The PDK used here is IHP SG13G2 with a modified .lib file: the timing, capacitance and power values were changed, while the .lef, .gds and wire RC files are unchanged. All results below are for the modified .lib, and differ from what the original PDK gives.

**src/rtl/irq_trap_sequencer_if.sv**
```systemverilog
// Trap request handshake between the interrupt sequencer and the CSR file.
// master: drives trap_req/trap_cause/trap_mepc, receives trap_ack.
interface irq_trap_sequencer_if #(
  parameter int XLEN = 32
);
  logic            trap_req;
  logic [XLEN-1:0] trap_cause;
  logic [XLEN-1:0] trap_mepc;
  logic            trap_ack;

  modport master (
    output trap_req,
    output trap_cause,
    output trap_mepc,
    input  trap_ack
  );

  modport slave (
    input  trap_req,
    input  trap_cause,
    input  trap_mepc,
    output trap_ack
  );
endinterface

```
**src/rtl/irq_trap_sequencer.sv**
```systemverilog
// Machine-mode interrupt sequencer: syncs MEIP/MTIP/MSIP, issues held traps, WFI.
// Ports: clk_i/rst_i, irq lines, mie/mstatus, retire info, trap_if (master), mip/wfi/cnt.
module irq_trap_sequencer #(
  parameter int XLEN        = 32,
  parameter int SYNC_STAGES = 2,
  parameter int CNT_W       = 16
) (
  input  logic             clk_i,
  input  logic             rst_i,
  input  logic             meip_i,
  input  logic             mtip_i,
  input  logic             msip_i,
  input  logic [XLEN-1:0]  mie_i,
  input  logic             mstatus_mie_i,
  input  logic             pipe_stall_i,
  input  logic             retire_valid_i,
  input  logic [XLEN-1:0]  retire_pc_i,
  input  logic             exc_valid_i,
  input  logic             wfi_i,
  irq_trap_sequencer_if.master trap_if,
  output logic [XLEN-1:0]  mip_o,
  output logic             wfi_stall_o,
  output logic [CNT_W-1:0] irq_taken_cnt_o
);

  localparam logic [XLEN-1:0] CAUSE_MEI =
    {1'b1, {(XLEN-5){1'b0}}, 4'hB};
  localparam logic [XLEN-1:0] CAUSE_MSI =
    {1'b1, {(XLEN-5){1'b0}}, 4'h3};
  localparam logic [XLEN-1:0] CAUSE_MTI =
    {1'b1, {(XLEN-5){1'b0}}, 4'h7};

  typedef enum logic [2:0] {
    IDLE,
    ARM,
    REQ,
    COOL,
    WFI
  } state_t;

  state_t state_q;

  logic [SYNC_STAGES-1:0] meip_sync;
  logic [SYNC_STAGES-1:0] mtip_sync;
  logic [SYNC_STAGES-1:0] msip_sync;

  logic            req_q;
  logic [XLEN-1:0] cause_q;
  logic [XLEN-1:0] mepc_q;
  logic            stall_q;
  logic [CNT_W-1:0] cnt_q;

  logic [XLEN-1:0] en;
  logic [XLEN-1:0] wake;
  logic [XLEN-1:0] sel_cause;
  logic            clean_retire;

  // Bit 0 takes the raw line; the top bit is the synchronized level.
  always_ff @(posedge clk_i or posedge rst_i) begin
    if (rst_i) begin
      meip_sync <= '0;
      mtip_sync <= '0;
      msip_sync <= '0;
    end else begin
      meip_sync <= {meip_sync[SYNC_STAGES-2:0], meip_i};
      mtip_sync <= {mtip_sync[SYNC_STAGES-2:0], mtip_i};
      msip_sync <= {msip_sync[SYNC_STAGES-2:0], msip_i};
    end
  end

  always_comb begin
    mip_o     = '0;
    mip_o[11] = meip_sync[SYNC_STAGES-1];
    mip_o[7]  = mtip_sync[SYNC_STAGES-1];
    mip_o[3]  = msip_sync[SYNC_STAGES-1];
  end

  assign en   = mip_o & mie_i & {XLEN{mstatus_mie_i}};
  assign wake = mip_o & mie_i;

  assign clean_retire = retire_valid_i
                      & ~pipe_stall_i
                      & ~exc_valid_i;

  // Fixed priority MEI > MSI > MTI; overlapping bits are expected.
  always_comb begin
    sel_cause = '0;
    priority case (1'b1)
      en[11]:  sel_cause = CAUSE_MEI;
      en[3]:   sel_cause = CAUSE_MSI;
      en[7]:   sel_cause = CAUSE_MTI;
      default: sel_cause = '0;
    endcase
  end

  always_ff @(posedge clk_i or posedge rst_i) begin
    if (rst_i) begin
      state_q <= IDLE;
      req_q   <= 1'b0;
      cause_q <= '0;
      mepc_q  <= '0;
      stall_q <= 1'b0;
      cnt_q   <= '0;
    end else begin
      unique case (state_q)
        IDLE: begin
          if ((en != '0) && !exc_valid_i) begin
            state_q <= ARM;
          end else if (wfi_i) begin
            state_q <= WFI;
            stall_q <= 1'b1;
          end
        end
        ARM: begin
          if (en == '0) begin
            state_q <= IDLE;
          end else if (clean_retire) begin
            state_q <= REQ;
            req_q   <= 1'b1;
            cause_q <= sel_cause;
            mepc_q  <= retire_pc_i;
          end
        end
        REQ: begin
          // Held until ack; cause/mepc frozen even if en drops.
          if (trap_if.trap_ack) begin
            state_q <= COOL;
            req_q   <= 1'b0;
            cnt_q   <= cnt_q + 1'b1;
          end
        end
        COOL: begin
          // Gives the CSR file a cycle to clear mstatus.MIE.
          state_q <= IDLE;
        end
        WFI: begin
          if (wake != '0) begin
            state_q <= IDLE;
            stall_q <= 1'b0;
          end
        end
        default: begin
          state_q <= IDLE;
          req_q   <= 1'b0;
          stall_q <= 1'b0;
        end
      endcase
    end
  end

  assign trap_if.trap_req   = req_q;
  assign trap_if.trap_cause = cause_q;
  assign trap_if.trap_mepc  = mepc_q;
  assign wfi_stall_o        = stall_q;
  assign irq_taken_cnt_o    = cnt_q;

endmodule

```
**src/flat_wrapper.sv**
```systemverilog
// flat-port wrapper written by rule: the top's interface ports become plain ports
module irq_trap_sequencer_flat 
#(
  parameter int XLEN        = 32,
  parameter int SYNC_STAGES = 2,
  parameter int CNT_W       = 16
)
  (clk_i, rst_i, meip_i, mtip_i, msip_i, mie_i, mstatus_mie_i, pipe_stall_i, retire_valid_i, retire_pc_i, exc_valid_i, wfi_i, mip_o, wfi_stall_o, irq_taken_cnt_o, trap_if_trap_req, trap_if_trap_cause, trap_if_trap_mepc, trap_if_trap_ack);
  irq_trap_sequencer_if #(.XLEN(XLEN)) trap_if_i ();
  input  logic clk_i;
  input  logic rst_i;
  input  logic meip_i;
  input  logic mtip_i;
  input  logic msip_i;
  input  logic [XLEN-1:0] mie_i;
  input  logic mstatus_mie_i;
  input  logic pipe_stall_i;
  input  logic retire_valid_i;
  input  logic [XLEN-1:0] retire_pc_i;
  input  logic exc_valid_i;
  input  logic wfi_i;
  output logic [XLEN-1:0] mip_o;
  output logic wfi_stall_o;
  output logic [CNT_W-1:0] irq_taken_cnt_o;
  output wire logic [$bits(trap_if_i.trap_req)-1:0] trap_if_trap_req;
  output wire logic [$bits(trap_if_i.trap_cause)-1:0] trap_if_trap_cause;
  output wire logic [$bits(trap_if_i.trap_mepc)-1:0] trap_if_trap_mepc;
  input wire logic [$bits(trap_if_i.trap_ack)-1:0] trap_if_trap_ack;
  assign trap_if_trap_req = trap_if_i.trap_req;
  assign trap_if_trap_cause = trap_if_i.trap_cause;
  assign trap_if_trap_mepc = trap_if_i.trap_mepc;
  assign trap_if_i.trap_ack = trap_if_trap_ack;
  irq_trap_sequencer #(.XLEN(XLEN), .SYNC_STAGES(SYNC_STAGES), .CNT_W(CNT_W)) u_core (.clk_i(clk_i), .rst_i(rst_i), .meip_i(meip_i), .mtip_i(mtip_i), .msip_i(msip_i), .mie_i(mie_i), .mstatus_mie_i(mstatus_mie_i), .pipe_stall_i(pipe_stall_i), .retire_valid_i(retire_valid_i), .retire_pc_i(retire_pc_i), .exc_valid_i(exc_valid_i), .wfi_i(wfi_i), .trap_if(trap_if_i), .mip_o(mip_o), .wfi_stall_o(wfi_stall_o), .irq_taken_cnt_o(irq_taken_cnt_o));
endmodule
```
**config.mk**
```make
export PLATFORM = ihp-sg13g2
export DESIGN_NAME = irq_trap_sequencer_flat
export DESIGN_NICKNAME = d
export VERILOG_FILES = /design/src/rtl/irq_trap_sequencer_if.sv /design/src/rtl/irq_trap_sequencer.sv /design/src/flat_wrapper.sv
export SDC_FILE = /design/constraint.sdc
export NUM_CORES = 1
export LEC_CHECK = 0
export BUFFER_PORTS_ARGS = -buffer_cell sg13g2_buf_2
export CORE_ASPECT_RATIO = 1.75
export CORE_MARGIN = 22
export CORE_UTILIZATION = 48
export CTS_CLUSTER_SIZE = 8
export DETAILED_ROUTE_END_ITERATION = 10
export GPL_TIMING_DRIVEN = 0
export LIB_FILES = /design/modified/sg13g2_stdcell_typ_1p20V_25C.lib
export PLACE_DENSITY = 0.95
export SYNTH_ARGS = -nofsm -noshare
export SYNTH_HDL_FRONTEND = slang
export SYNTH_SLANG_ARGS = --single-unit
```
**constraint.sdc**
```tcl
create_clock -name clk_i -period 8.9 [get_ports clk_i]
set_input_delay 2.67 -clock clk_i [delete_from_list [all_inputs] [get_ports clk_i]]
set_output_delay 2.67 -clock clk_i [all_outputs]
set_load 0.05 [all_outputs]
```
**ihp-sg13g2_excerpts/config.mk**
```make
# Excerpt of ihp-sg13g2/config.mk
# A value set with ?= is a default, which the design's own settings replace.
export DONT_USE_CELLS += \
sg13g2_lgcp_1 \
sg13g2_sighold \
sg13g2_slgcp_1 \
sg13g2_dfrbp_2
export IO_PLACER_V ?= Metal2
export IO_PLACER_H ?= Metal3
export CORE_MARGIN ?= 17.5
export PLACE_DENSITY ?= 0.65
export MIN_ROUTING_LAYER    ?= Metal2
export MAX_ROUTING_LAYER    ?= Metal5
```
**ihp-sg13g2_excerpts/tech.lef**
```lef
# Excerpt of ihp-sg13g2/lef/sg13g2_tech.lef
LAYER Metal2
  TYPE ROUTING ;
  DIRECTION VERTICAL ;
  PITCH 0.48 ;
  WIDTH 0.20 ;
END Metal2
LAYER Metal3
  TYPE ROUTING ;
  DIRECTION HORIZONTAL ;
  PITCH 0.42 ;
  WIDTH 0.20 ;
END Metal3
LAYER Metal4
  TYPE ROUTING ;
  DIRECTION VERTICAL ;
  PITCH 0.48 ;
  WIDTH 0.20 ;
END Metal4
LAYER Metal5
  TYPE ROUTING ;
  DIRECTION HORIZONTAL ;
  PITCH 0.42 ;
  WIDTH 0.20 ;
END Metal5
# Excerpt of ihp-sg13g2/lef/sg13g2_stdcell.lef
SITE CoreSite
  CLASS CORE ;
  SIZE 0.48 BY 3.78 ;
END CoreSite
```
**ihp-sg13g2_excerpts/setRC.tcl**
```tcl
# Excerpt of ihp-sg13g2/setRC.tcl
# Resistance in kohm and capacitance in pF, per um of wire. Final timing uses extracted values instead.
set_layer_rc -layer Metal2 -resistance 2.53519E-03 -capacitance 1.69121E-04
set_layer_rc -layer Metal3 -resistance 1.54329E-03 -capacitance 1.82832E-04
set_layer_rc -layer Metal4 -resistance 6.31424E-04 -capacitance 1.66454E-04
set_layer_rc -layer Metal5 -resistance 6.84051E-04 -capacitance 8.57431E-05
set_wire_rc -signal -resistance 2.07259E-03 -capacitance 1.73072E-04
set_wire_rc -clock -resistance 2.48603E-03 -capacitance 1.44812E-04
```
**ihp-sg13g2_excerpts/modified/cells.lib**
```liberty
/* modified .lib: these are not the original PDK's values */
/* Excerpt of the modified library that the flow read. It holds, for a selection of cell families,
   the type with the most instances after synthesis. Some cells of the worst setup path after layout
   are included. Some of that path's arcs have their delay table, with only the index points near
   the path's slews and loads. Of an arc's conditions, only those that set its delay on the path are
   kept. The other tables are samples, cut to their first index points. Other cells, attributes and
   tables are omitted. */
/* /design/modified/sg13g2_stdcell_typ_1p20V_25C.lib (modified) */
library (sg13g2_stdcell_typ_1p20V_25C) {
  delay_model : table_lookup;
  capacitive_load_unit (1,pf);
  leakage_power_unit : "1pW";
  time_unit : "1ns";
  voltage_unit : "1V";
  nom_voltage : 1.2;
  power_lut_template (POWER_7x7ds1) {
    variable_1 : input_transition_time;
    variable_2 : total_output_net_capacitance;
  }
  lu_table_template (TIMING_DELAY_7x7ds1) {
    variable_1 : input_net_transition;
    variable_2 : total_output_net_capacitance;
  }
  power_lut_template (passive_POWER_7x1ds1) {
    variable_1 : input_transition_time;
  }
  cell (sg13g2_a21oi_1) {
    area : 9.072;
    cell_leakage_power : 151.11;
    pin (Y) {
      direction : "output";
      function : "!((A1*A2)+B1)";
    }
    pin (A1) {
      direction : "input";
      capacitance : 0.00280295;
    }
    pin (A2) {
      direction : "input";
      capacitance : 0.00283603;
    }
    pin (B1) {
      direction : "input";
      capacitance : 0.00267681;
    }
  }
  cell (sg13g2_a22oi_1) {
    area : 10.8486;
    pin (Y) {
      direction : "output";
      function : "!((A1*A2)+(B1*B2))";
      timing () {
        related_pin : "A2";
        timing_sense : negative_unate;
        timing_type : combinational;
        when : "(A1 * B1)";
        cell_rise (TIMING_DELAY_7x7ds1) {
          index_1 ("0.0186, 0.0966");
          index_2 ("0.001, 0.0234");
          values ( \
            "0.0663027, 0.207544", \
            "0.0987522, 0.244027" \
          );
        }
      }
    }
    pin (A1) {
      direction : "input";
      capacitance : 0.00288636;
    }
    pin (A2) {
      direction : "input";
      capacitance : 0.00287899;
    }
    pin (B1) {
      direction : "input";
      capacitance : 0.00282522;
    }
    pin (B2) {
      direction : "input";
      capacitance : 0.00280431;
    }
  }
  cell (sg13g2_and2_1) {
    area : 9.072;
    cell_leakage_power : 184.397;
    pin (X) {
      direction : "output";
      function : "(A*B)";
      timing () {
        related_pin : "A";
        timing_sense : positive_unate;
        timing_type : combinational;
        cell_rise (TIMING_DELAY_7x7ds1) {
          index_1 ("0.0186, 0.0966");
          index_2 ("0.001, 0.0234, 0.039");
          values ( \
            "0.115358, 0.235043, 0.311086", \
            "0.171368, 0.292746, 0.368657" \
          );
        }
      }
    }
    pin (A) {
      direction : "input";
      capacitance : 0.00261884;
    }
    pin (B) {
      direction : "input";
      capacitance : 0.0026122;
    }
  }
  cell (sg13g2_buf_1) {
    area : 7.2576;
    cell_leakage_power : 157.753;
    pin (X) {
      direction : "output";
      function : "A";
      timing () {
        related_pin : "A";
        timing_sense : positive_unate;
        timing_type : combinational;
        cell_rise (TIMING_DELAY_7x7ds1) {
          index_1 ("0.0186, 0.0966");
          index_2 ("0.0234, 0.039, 0.0648");
          values ( \
            "0.155675, 0.214503, 0.311606", \
            "0.201458, 0.260381, 0.357332" \
          );
        }
      }
      internal_power () {
        related_pin : "A";
        rise_power (POWER_7x7ds1) {
          index_1 ("0.0186, 0.0966, 0.174");
          index_2 ("0.001, 0.0234, 0.039");
          values ( \
            "0.0100574, 0.010779, 0.0107604", \
            "0.00957977, 0.0101712, 0.0103064", \
            "0.00964663, 0.0100805, 0.0100957" \
          );
        }
      }
    }
    pin (A) {
      direction : "input";
      capacitance : 0.00285187;
    }
  }
  cell (sg13g2_buf_2) {
    area : 9.072;
    pin (X) {
      direction : "output";
      function : "A";
      timing () {
        related_pin : "A";
        timing_sense : positive_unate;
        timing_type : combinational;
        cell_rise (TIMING_DELAY_7x7ds1) {
          index_1 ("0.0186, 0.0966, 0.174, 0.3294");
          index_2 ("0.001, 0.0468");
          values ( \
            "0.0756922, 0.170373", \
            "0.126236, 0.222376", \
            "0.15894, 0.257079", \
            "0.206269, 0.310118" \
          );
        }
        cell_fall (TIMING_DELAY_7x7ds1) {
          index_1 ("0.0186, 0.0966");
          index_2 ("0.001, 0.0468");
          values ( \
            "0.0824144, 0.165467", \
            "0.131394, 0.216201" \
          );
        }
      }
    }
    pin (A) {
      direction : "input";
      capacitance : 0.00330027;
    }
  }
  cell (sg13g2_dfrbpq_1) {
    area : 48.9888;
    cell_leakage_power : 602.409;
    pin (Q) {
      direction : "output";
      function : "IQ";
      timing () {
        related_pin : "CLK";
        timing_sense : non_unate;
        timing_type : rising_edge;
        cell_rise (TIMING_DELAY_7x7ds1) {
          index_1 ("0.0186, 0.0966, 0.174");
          index_2 ("0.001, 0.0234");
          values ( \
            "0.161001, 0.228203", \
            "0.199699, 0.267493", \
            "0.226139, 0.293807" \
          );
        }
      }
    }
    pin (CLK) {
      direction : "input";
      capacitance : 0.00324053;
      internal_power () {
        rise_power (passive_POWER_7x1ds1) {
          index_1 ("0.0186, 0.0966, 0.174");
          values ( \
            "0.0132562, 0.0127926, 0.0128243" \
          );
        }
      }
    }
    pin (D) {
      direction : "input";
      capacitance : 0.00166096;
    }
    pin (RESET_B) {
      direction : "input";
      capacitance : 0.00595139;
    }
    ff (IQ,IQN) {
      clear : "RESET_B'";
      clocked_on : "CLK";
      next_state : "D";
    }
  }
  cell (sg13g2_inv_1) {
    area : 5.4432;
    cell_leakage_power : 50.4026;
    pin (Y) {
      direction : "output";
      function : "!(A)";
      timing () {
        related_pin : "A";
        timing_sense : negative_unate;
        timing_type : combinational;
        cell_rise (TIMING_DELAY_7x7ds1) {
          index_1 ("0.0186, 0.0966, 0.174");
          index_2 ("0.001, 0.0234");
          values ( \
            "0.0370165, 0.152814", \
            "0.0717001, 0.229282", \
            "0.0890267, 0.289854" \
          );
        }
      }
    }
    pin (A) {
      direction : "input";
      capacitance : 0.00255203;
    }
  }
  cell (sg13g2_mux2_1) {
    area : 18.144;
    cell_leakage_power : 199.535;
    pin (X) {
      direction : "output";
      function : "(!S*A0)+(S*A1)";
      timing () {
        related_pin : "S";
        timing_sense : negative_unate;
        timing_type : combinational;
        when : "(A0 * !A1)";
        cell_fall (TIMING_DELAY_7x7ds1) {
          index_1 ("0.174, 0.3294");
          index_2 ("0.001, 0.0234");
          values ( \
            "0.224189, 0.300617", \
            "0.259587, 0.336125" \
          );
        }
      }
      internal_power () {
        related_pin : "S";
        rise_power (POWER_7x7ds1) {
          index_1 ("0.0186, 0.0966");
          index_2 ("0.001, 0.0234");
          values ( \
            "0.0107106, 0.0111597", \
            "0.0106028, 0.0110291" \
          );
        }
      }
    }
    pin (A0) {
      direction : "input";
      capacitance : 0.00308641;
    }
    pin (A1) {
      direction : "input";
      capacitance : 0.00320192;
    }
    pin (S) {
      direction : "input";
      capacitance : 0.00560584;
    }
  }
  cell (sg13g2_nand4_1) {
    area : 10.8864;
    cell_leakage_power : 111.718;
    pin (Y) {
      direction : "output";
      function : "!(A*B*C*D)";
      timing () {
        related_pin : "A";
        timing_sense : negative_unate;
        timing_type : combinational;
        cell_rise (TIMING_DELAY_7x7ds1) {
          index_1 ("0.0186, 0.0966");
          index_2 ("0.001, 0.0234");
          values ( \
            "0.0256191, 0.0853073", \
            "0.0493738, 0.125958" \
          );
        }
      }
    }
    pin (A) {
      direction : "input";
      capacitance : 0.00275619;
    }
    pin (B) {
      direction : "input";
      capacitance : 0.00288993;
    }
    pin (C) {
      direction : "input";
      capacitance : 0.00290791;
    }
    pin (D) {
      direction : "input";
      capacitance : 0.00287937;
    }
  }
  cell (sg13g2_nor3_1) {
    area : 9.072;
    cell_leakage_power : 76.0673;
    pin (Y) {
      direction : "output";
      function : "!(A+B+C)";
      timing () {
        related_pin : "A";
        timing_sense : negative_unate;
        timing_type : combinational;
        cell_rise (TIMING_DELAY_7x7ds1) {
          index_1 ("0.0186, 0.0966, 0.174");
          index_2 ("0.001, 0.0234");
          values ( \
            "0.0806049, 0.289382", \
            "0.107457, 0.318133", \
            "0.123765, 0.340917" \
          );
        }
      }
    }
    pin (A) {
      direction : "input";
      capacitance : 0.00382394;
    }
    pin (B) {
      direction : "input";
      capacitance : 0.00383827;
    }
    pin (C) {
      direction : "input";
      capacitance : 0.00368143;
    }
  }
  cell (sg13g2_o21ai_1) {
    area : 9.072;
    cell_leakage_power : 151.968;
    pin (Y) {
      direction : "output";
      function : "!((A1+A2)*B1)";
      timing () {
        related_pin : "A1";
        timing_sense : negative_unate;
        timing_type : combinational;
        cell_rise (TIMING_DELAY_7x7ds1) {
          index_1 ("0.0186, 0.0966, 0.174");
          index_2 ("0.001, 0.0234");
          values ( \
            "0.111625, 0.373457", \
            "0.159232, 0.427573", \
            "0.190186, 0.473888" \
          );
        }
      }
    }
    pin (A1) {
      direction : "input";
      capacitance : 0.00343898;
    }
    pin (A2) {
      direction : "input";
      capacitance : 0.00340741;
    }
    pin (B1) {
      direction : "input";
      capacitance : 0.00327382;
    }
  }
  cell (sg13g2_or2_1) {
    area : 9.072;
    cell_leakage_power : 89.6181;
    pin (X) {
      direction : "output";
      function : "(A+B)";
      timing () {
        related_pin : "A";
        timing_sense : positive_unate;
        timing_type : combinational;
        cell_rise (TIMING_DELAY_7x7ds1) {
          index_1 ("0.0186, 0.0966, 0.174");
          index_2 ("0.001, 0.0234, 0.039");
          values ( \
            "0.0856774, 0.185958, 0.251976", \
            "0.142166, 0.243243, 0.309341", \
            "0.178595, 0.280993, 0.34703" \
          );
        }
      }
    }
    pin (A) {
      direction : "input";
      capacitance : 0.00261688;
    }
    pin (B) {
      direction : "input";
      capacitance : 0.00243495;
    }
  }
  cell (sg13g2_tielo) {
    area : 7.2576;
    cell_leakage_power : 61.3189;
    pin (L_LO) {
      direction : "output";
      function : "0";
    }
  }
  cell (sg13g2_xnor2_1) {
    area : 14.5152;
    cell_leakage_power : 260.988;
    pin (Y) {
      direction : "output";
      function : "!(A^B)";
      timing () {
        related_pin : "A";
        timing_sense : non_unate;
        timing_type : combinational;
        cell_rise (TIMING_DELAY_7x7ds1) {
          index_1 ("0.0186, 0.0966, 0.174");
          index_2 ("0.001, 0.0234, 0.039");
          values ( \
            "0.0794183, 0.272166, 0.403467", \
            "0.119629, 0.319131, 0.450963", \
            "0.144609, 0.359696, 0.492667" \
          );
        }
      }
    }
    pin (A) {
      direction : "input";
      capacitance : 0.00500339;
    }
    pin (B) {
      direction : "input";
      capacitance : 0.0045286;
    }
  }
}
```
(results with the modified .lib)
# The excerpt's cells in the synthesized netlist
# synth_cell_usage
cell	n	area_um2
dfrbpq_1	62	3037.3
buf_1	61	442.7
mux2_1	34	616.9
xnor2_1	12	174.2
nand4_1	10	108.9
and2_1	4	36.3
buf_2	4	36.3
nor3_1	4	36.3
o21ai_1	4	36.3
inv_1	4	21.8
a21oi_1	3	27.2
or2_1	2	18.1
a22oi_1	1	10.8
tielo	1	7.3
types not in the excerpt (11)	36	366.5
all cells	242	4976.9

# Slew, load and delay along the final worst setup path
# Extracted parasitics: loads include the wires, and delays are computed at the effective capacitance, not at the whole load.
# layout_launch
path_type	input to register
port_arrival_ns	2.6700
# layout_arcs
cell	pins	edges	wire_delay_in_ns	input_transition_ns	output_load_pF	cell_delay_ns	out_arrival_ns
buf_2	A->X	fall->fall	0.0001	0.0002	0.0072	0.0820	2.7521
a22oi_1	A2->Y	fall->rise	0.0001	0.0317	0.0169	0.1726	2.9248
nand2_1	A->Y	rise->fall	0.0002	0.1879	0.0110	0.1216	3.0465
nand4_1	A->Y	fall->rise	0.0001	0.0941	0.0047	0.0613	3.1079
buf_2	A->X	rise->rise	0.0000	0.0459	0.0205	0.1336	3.2416
buf_1	A->X	rise->rise	0.0003	0.0704	0.0567	0.3111	3.5529
buf_2	A->X	rise->rise	0.0008	0.3171	0.0180	0.2407	3.7944
buf_1	A->X	rise->rise	0.0001	0.0760	0.0585	0.3208	4.1154
mux2_1	S->X	rise->fall	0.0014	0.3272	0.0064	0.2774	4.3942
# layout_capture
arrival_ns	4.3942
required_time_ns	9.2951
slack_ns	4.9008

(results with the modified .lib)
==> flow_metrics.env <==
export IMPL_routed_via_density=4.709
export IMPL_cts_tree="done"
export IMPL_vias=2058
export IMPL_ys_types=25
export IMPL_maxSlewViolCount=0
export IMPL_cts_resized=0
export IMPL_hold_viol=0
export IMPL_dp_cells=418
export IMPL_wl_per_cell_um=27.05
export IMPL_hp_class="flip-flop to flip-flop"
export IMPL_postCtsHoldBufs=0
export IMPL_fin_setup_tns_ps=0
export IMPL_power_leakage_nw=291.6
export IMPL_htree_levels=4
export IMPL_drv_fanout=1
export IMPL_highest_layer="Metal4"
export IMPL_n_antenna_cell=0
export IMPL_status="complete, but fails checks"
export IMPL_metal2_length_mm=6.727
export IMPL_fp_dieH_um=178.7
export IMPL_fin_crit_ps=3999
export IMPL_antenna_found_initial=0
export IMPL_max_freq_mhz=250.1
export IMPL_internal_power_w=0.0007899
export IMPL_fin_nets=512
export IMPL_wl_metal3_mm=5.045
export IMPL_fin_crit_sh_pct=44.93
export IMPL_path_class="input port to flip-flop"
export IMPL_multi_input_area_um2=1417
export IMPL_cp_max_fo=8
export IMPL_fin_cells=437
export IMPL_maxSlewHeadroom_pct=84.92
export IMPL_initial_utilization_pct=48.98
export IMPL_pwr_share_comb_pct=13.9
export IMPL_finalClockSkew_ps=5.121
export IMPL_die_area_um2=21620
export IMPL_post_cts_setup_buffers=0
export IMPL_first_global_vias=2232
export IMPL_place_congestion=0.6025
export IMPL_finalSetupViolCount=0
export IMPL_n_tap_cell=0
export IMPL_ir_drop_uv=1595
export IMPL_first_pass_iters=4
export IMPL_core_area_um2=10160
export IMPL_drc=0
export IMPL_cts_root_buf="buf_4"
export IMPL_drv_cap=0
export IMPL_syn2layout_area_growth_pct=37.66
export IMPL_clk_pin_slew_ps=50
export IMPL_p_switching_w=0.0001797
export IMPL_holdWs_ps=203.2
export IMPL_post_dp_cell_area_um2=6441
export IMPL_rows=35
export IMPL_fillers=465
export IMPL_ff_latch_area_um2=3037
export IMPL_drive_gt1_share_pct=29.06
export IMPL_postRouteAntennaNets=0
export IMPL_grt_overflow=0
export IMPL_synth_top_area_share_pct=61.03
export IMPL_sw_frac_of_total_pct=18.53
export IMPL_ys_ff_latch=62
export IMPL_synth_largest_area_cell="dfrbpq_1"
export IMPL_synth_area_per_cell_um2=20.57
export IMPL_hpwlAfterDp_mm=10.07
export IMPL_synth_cells=242
export IMPL_clk_latency_ps=520
export IMPL_final_area_um2=6851
export IMPL_wl_mm=11.82
export IMPL_violations="max-fanout violations"
export IMPL_p_per_area_nw_per_um2=141.6
export IMPL_seq_power_share_pct=51.3
export IMPL_rsz0062_at_grt="no"
export IMPL_grt_max_degree=17
export IMPL_grt_pass1_wl_mm=17.09
export IMPL_dr_wl_metal4_um=50
export IMPL_seq_area_frac_synth_pct=61.03
export IMPL_worst_endpoint_required_ps=9300
export IMPL_synthTopCellsByArea="dfrbpq_1 61%, mux2_1 12%, buf_1 8.9%, xnor2_1 3.5%, nand4_1 2.2%"
export IMPL_io_pins=189
export IMPL_worstPathArrival_ps=4390
export IMPL_pwr_share_clk_pct=34.8
export IMPL_grt_util_all_layers_pct=7.791
export IMPL_drt_iter0_markers=74
export IMPL_worstMarginPinSlew_ps=378.2
export IMPL_yosys_warnings=1
export IMPL_cts_buffers=17
export IMPL_cts_max_path_buffers=2
export IMPL_clock_sinks=62
export IMPL_total_power_w=0.0009698
export IMPL_syn_area_um2=4977
export IMPL_die_width_um=121.0
export IMPL_io_buffers=103
export IMPL_endpoint_kind="flip-flop"
export IMPL_start_kind="input port"
## metal layers
layer / up-vias / global-route usage (%)
Metal1: 1145 / -
Metal5: - / 0
Metal3: 18 / 11.68
Metal2: 895 / 20.59
Metal4: 0 / 0
## through the flow
step           setup WS (ps)  util [%]
3_3_place_gp            3105     62.11
6_report                4901     67.43
5_1_grt                 4761     67.43
3_5_place_dp            4343     63.39
4_1_cts                 4880     67.43
2_1_floorplan           3764         -
## cell usage in the layout (no fill, tap or decap), types with 5 or more instances in the layout
| master | Yosys | final |
|---|---|---|
| mux2_1 | 34 | 34 |
| tielo | 1 | 56 |
| xnor2_1 | 12 | 12 |
| dfrbpq_1 | 62 | 62 |
| buf_8 | 0 | 16 |
| nand3_1 | 5 | 5 |
| nand4_1 | 10 | 10 |
| buf_1 | 61 | 79 |
| buf_2 | 4 | 109 |
| nand2_1 | 9 | 9 |
## Yosys cell counts, drive strengths merged
cell    number
inv          4
a21o         2
and2         4
nand2        9
or2          2
mux2        34
a21oi        3
xnor2       12
a22oi        1
nor3         4
dfrbpq      62
buf         66
and4         3
xor2         4
nor4         1
nand4       10
nand3b       1
and3         2
nand2b       4
nand3        5
nor2         4
tielo        1
o21ai        4
## registers in the layout (all words and copies together), names as in the netlist
register                   cells
u_core.irq_taken_cnt_o        16
u_core.state_q                 3
u_core.trap_if.trap_req        1
u_core.trap_if.trap_mepc      32
u_core.meip_sync               2
u_core.trap_if.trap_cause      3
u_core.msip_sync               2
u_core.mtip_sync               2
u_core.wfi_stall_o             1
## worst paths after layout
| kind | depth (start not counted) | slack (ps) | to | startpoint |
|---|---|---|---|---|
| worst max-delay path | 9 | 4900 | u_core.trap_if.trap_mepc[12] | mie_i[11] |
| worst min-delay path | 0 | 200 | u_core.mtip_sync[1] | u_core.mtip_sync[0] |
| worst max register to register | 8 | 6940 | u_core.trap_if.trap_mepc[12] | u_core.meip_sync[1] |
| worst min register to register | 0 | 200 | u_core.mtip_sync[1] | u_core.mtip_sync[0] |
| max in group asynchronous | 6 | 5190 | u_core.irq_taken_cnt_o[1] | rst_i |
| min in group asynchronous | 4 | 2780 | u_core.trap_if.trap_mepc[25] | rst_i |
## cell type report
class	count	share of cell area (%)
sequential	62	44.33
multi-input combinational	109	20.68
timing repair buffer	121	15.55
buffer	66	7.203
clock buffer	19	5.985
tie	56	5.932
inverter	4	0.3178
## cells by family after synthesis
group | count (synthesis) | share of synthesized area, %
buffers and inverters | 70 | 10.35
flip-flops | 62 | 61.03
AND/OR/NAND/NOR | 49 | 9.406
multiplexers | 34 | 12.40
XOR/XNOR | 16 | 4.666
AO/OA/AOI/OAI | 10 | 2.004
other | 1 | 0.1458
## power groups by stage
stage	clock network [W]	logic (W)	registers (W)
floorplan	0	0.0000566	0.000537
global placement	0	0.000129	0.000507
detailed placement	0	0.000134	0.000504
CTS	0.000341	0.000134	0.000498
global route	0.000355	0.000142	0.000499
finish	0.000337	0.000135	0.000497
## worst max-delay path: stages
cell	delay, ps
buf_2	80
a22oi_1	170
nand2_1	120
nand4_1	60
buf_2	130
buf_1	310
buf_2	240
buf_1	320
mux2_1	280
No activity file was read; power rests on OpenSTA's default activity.
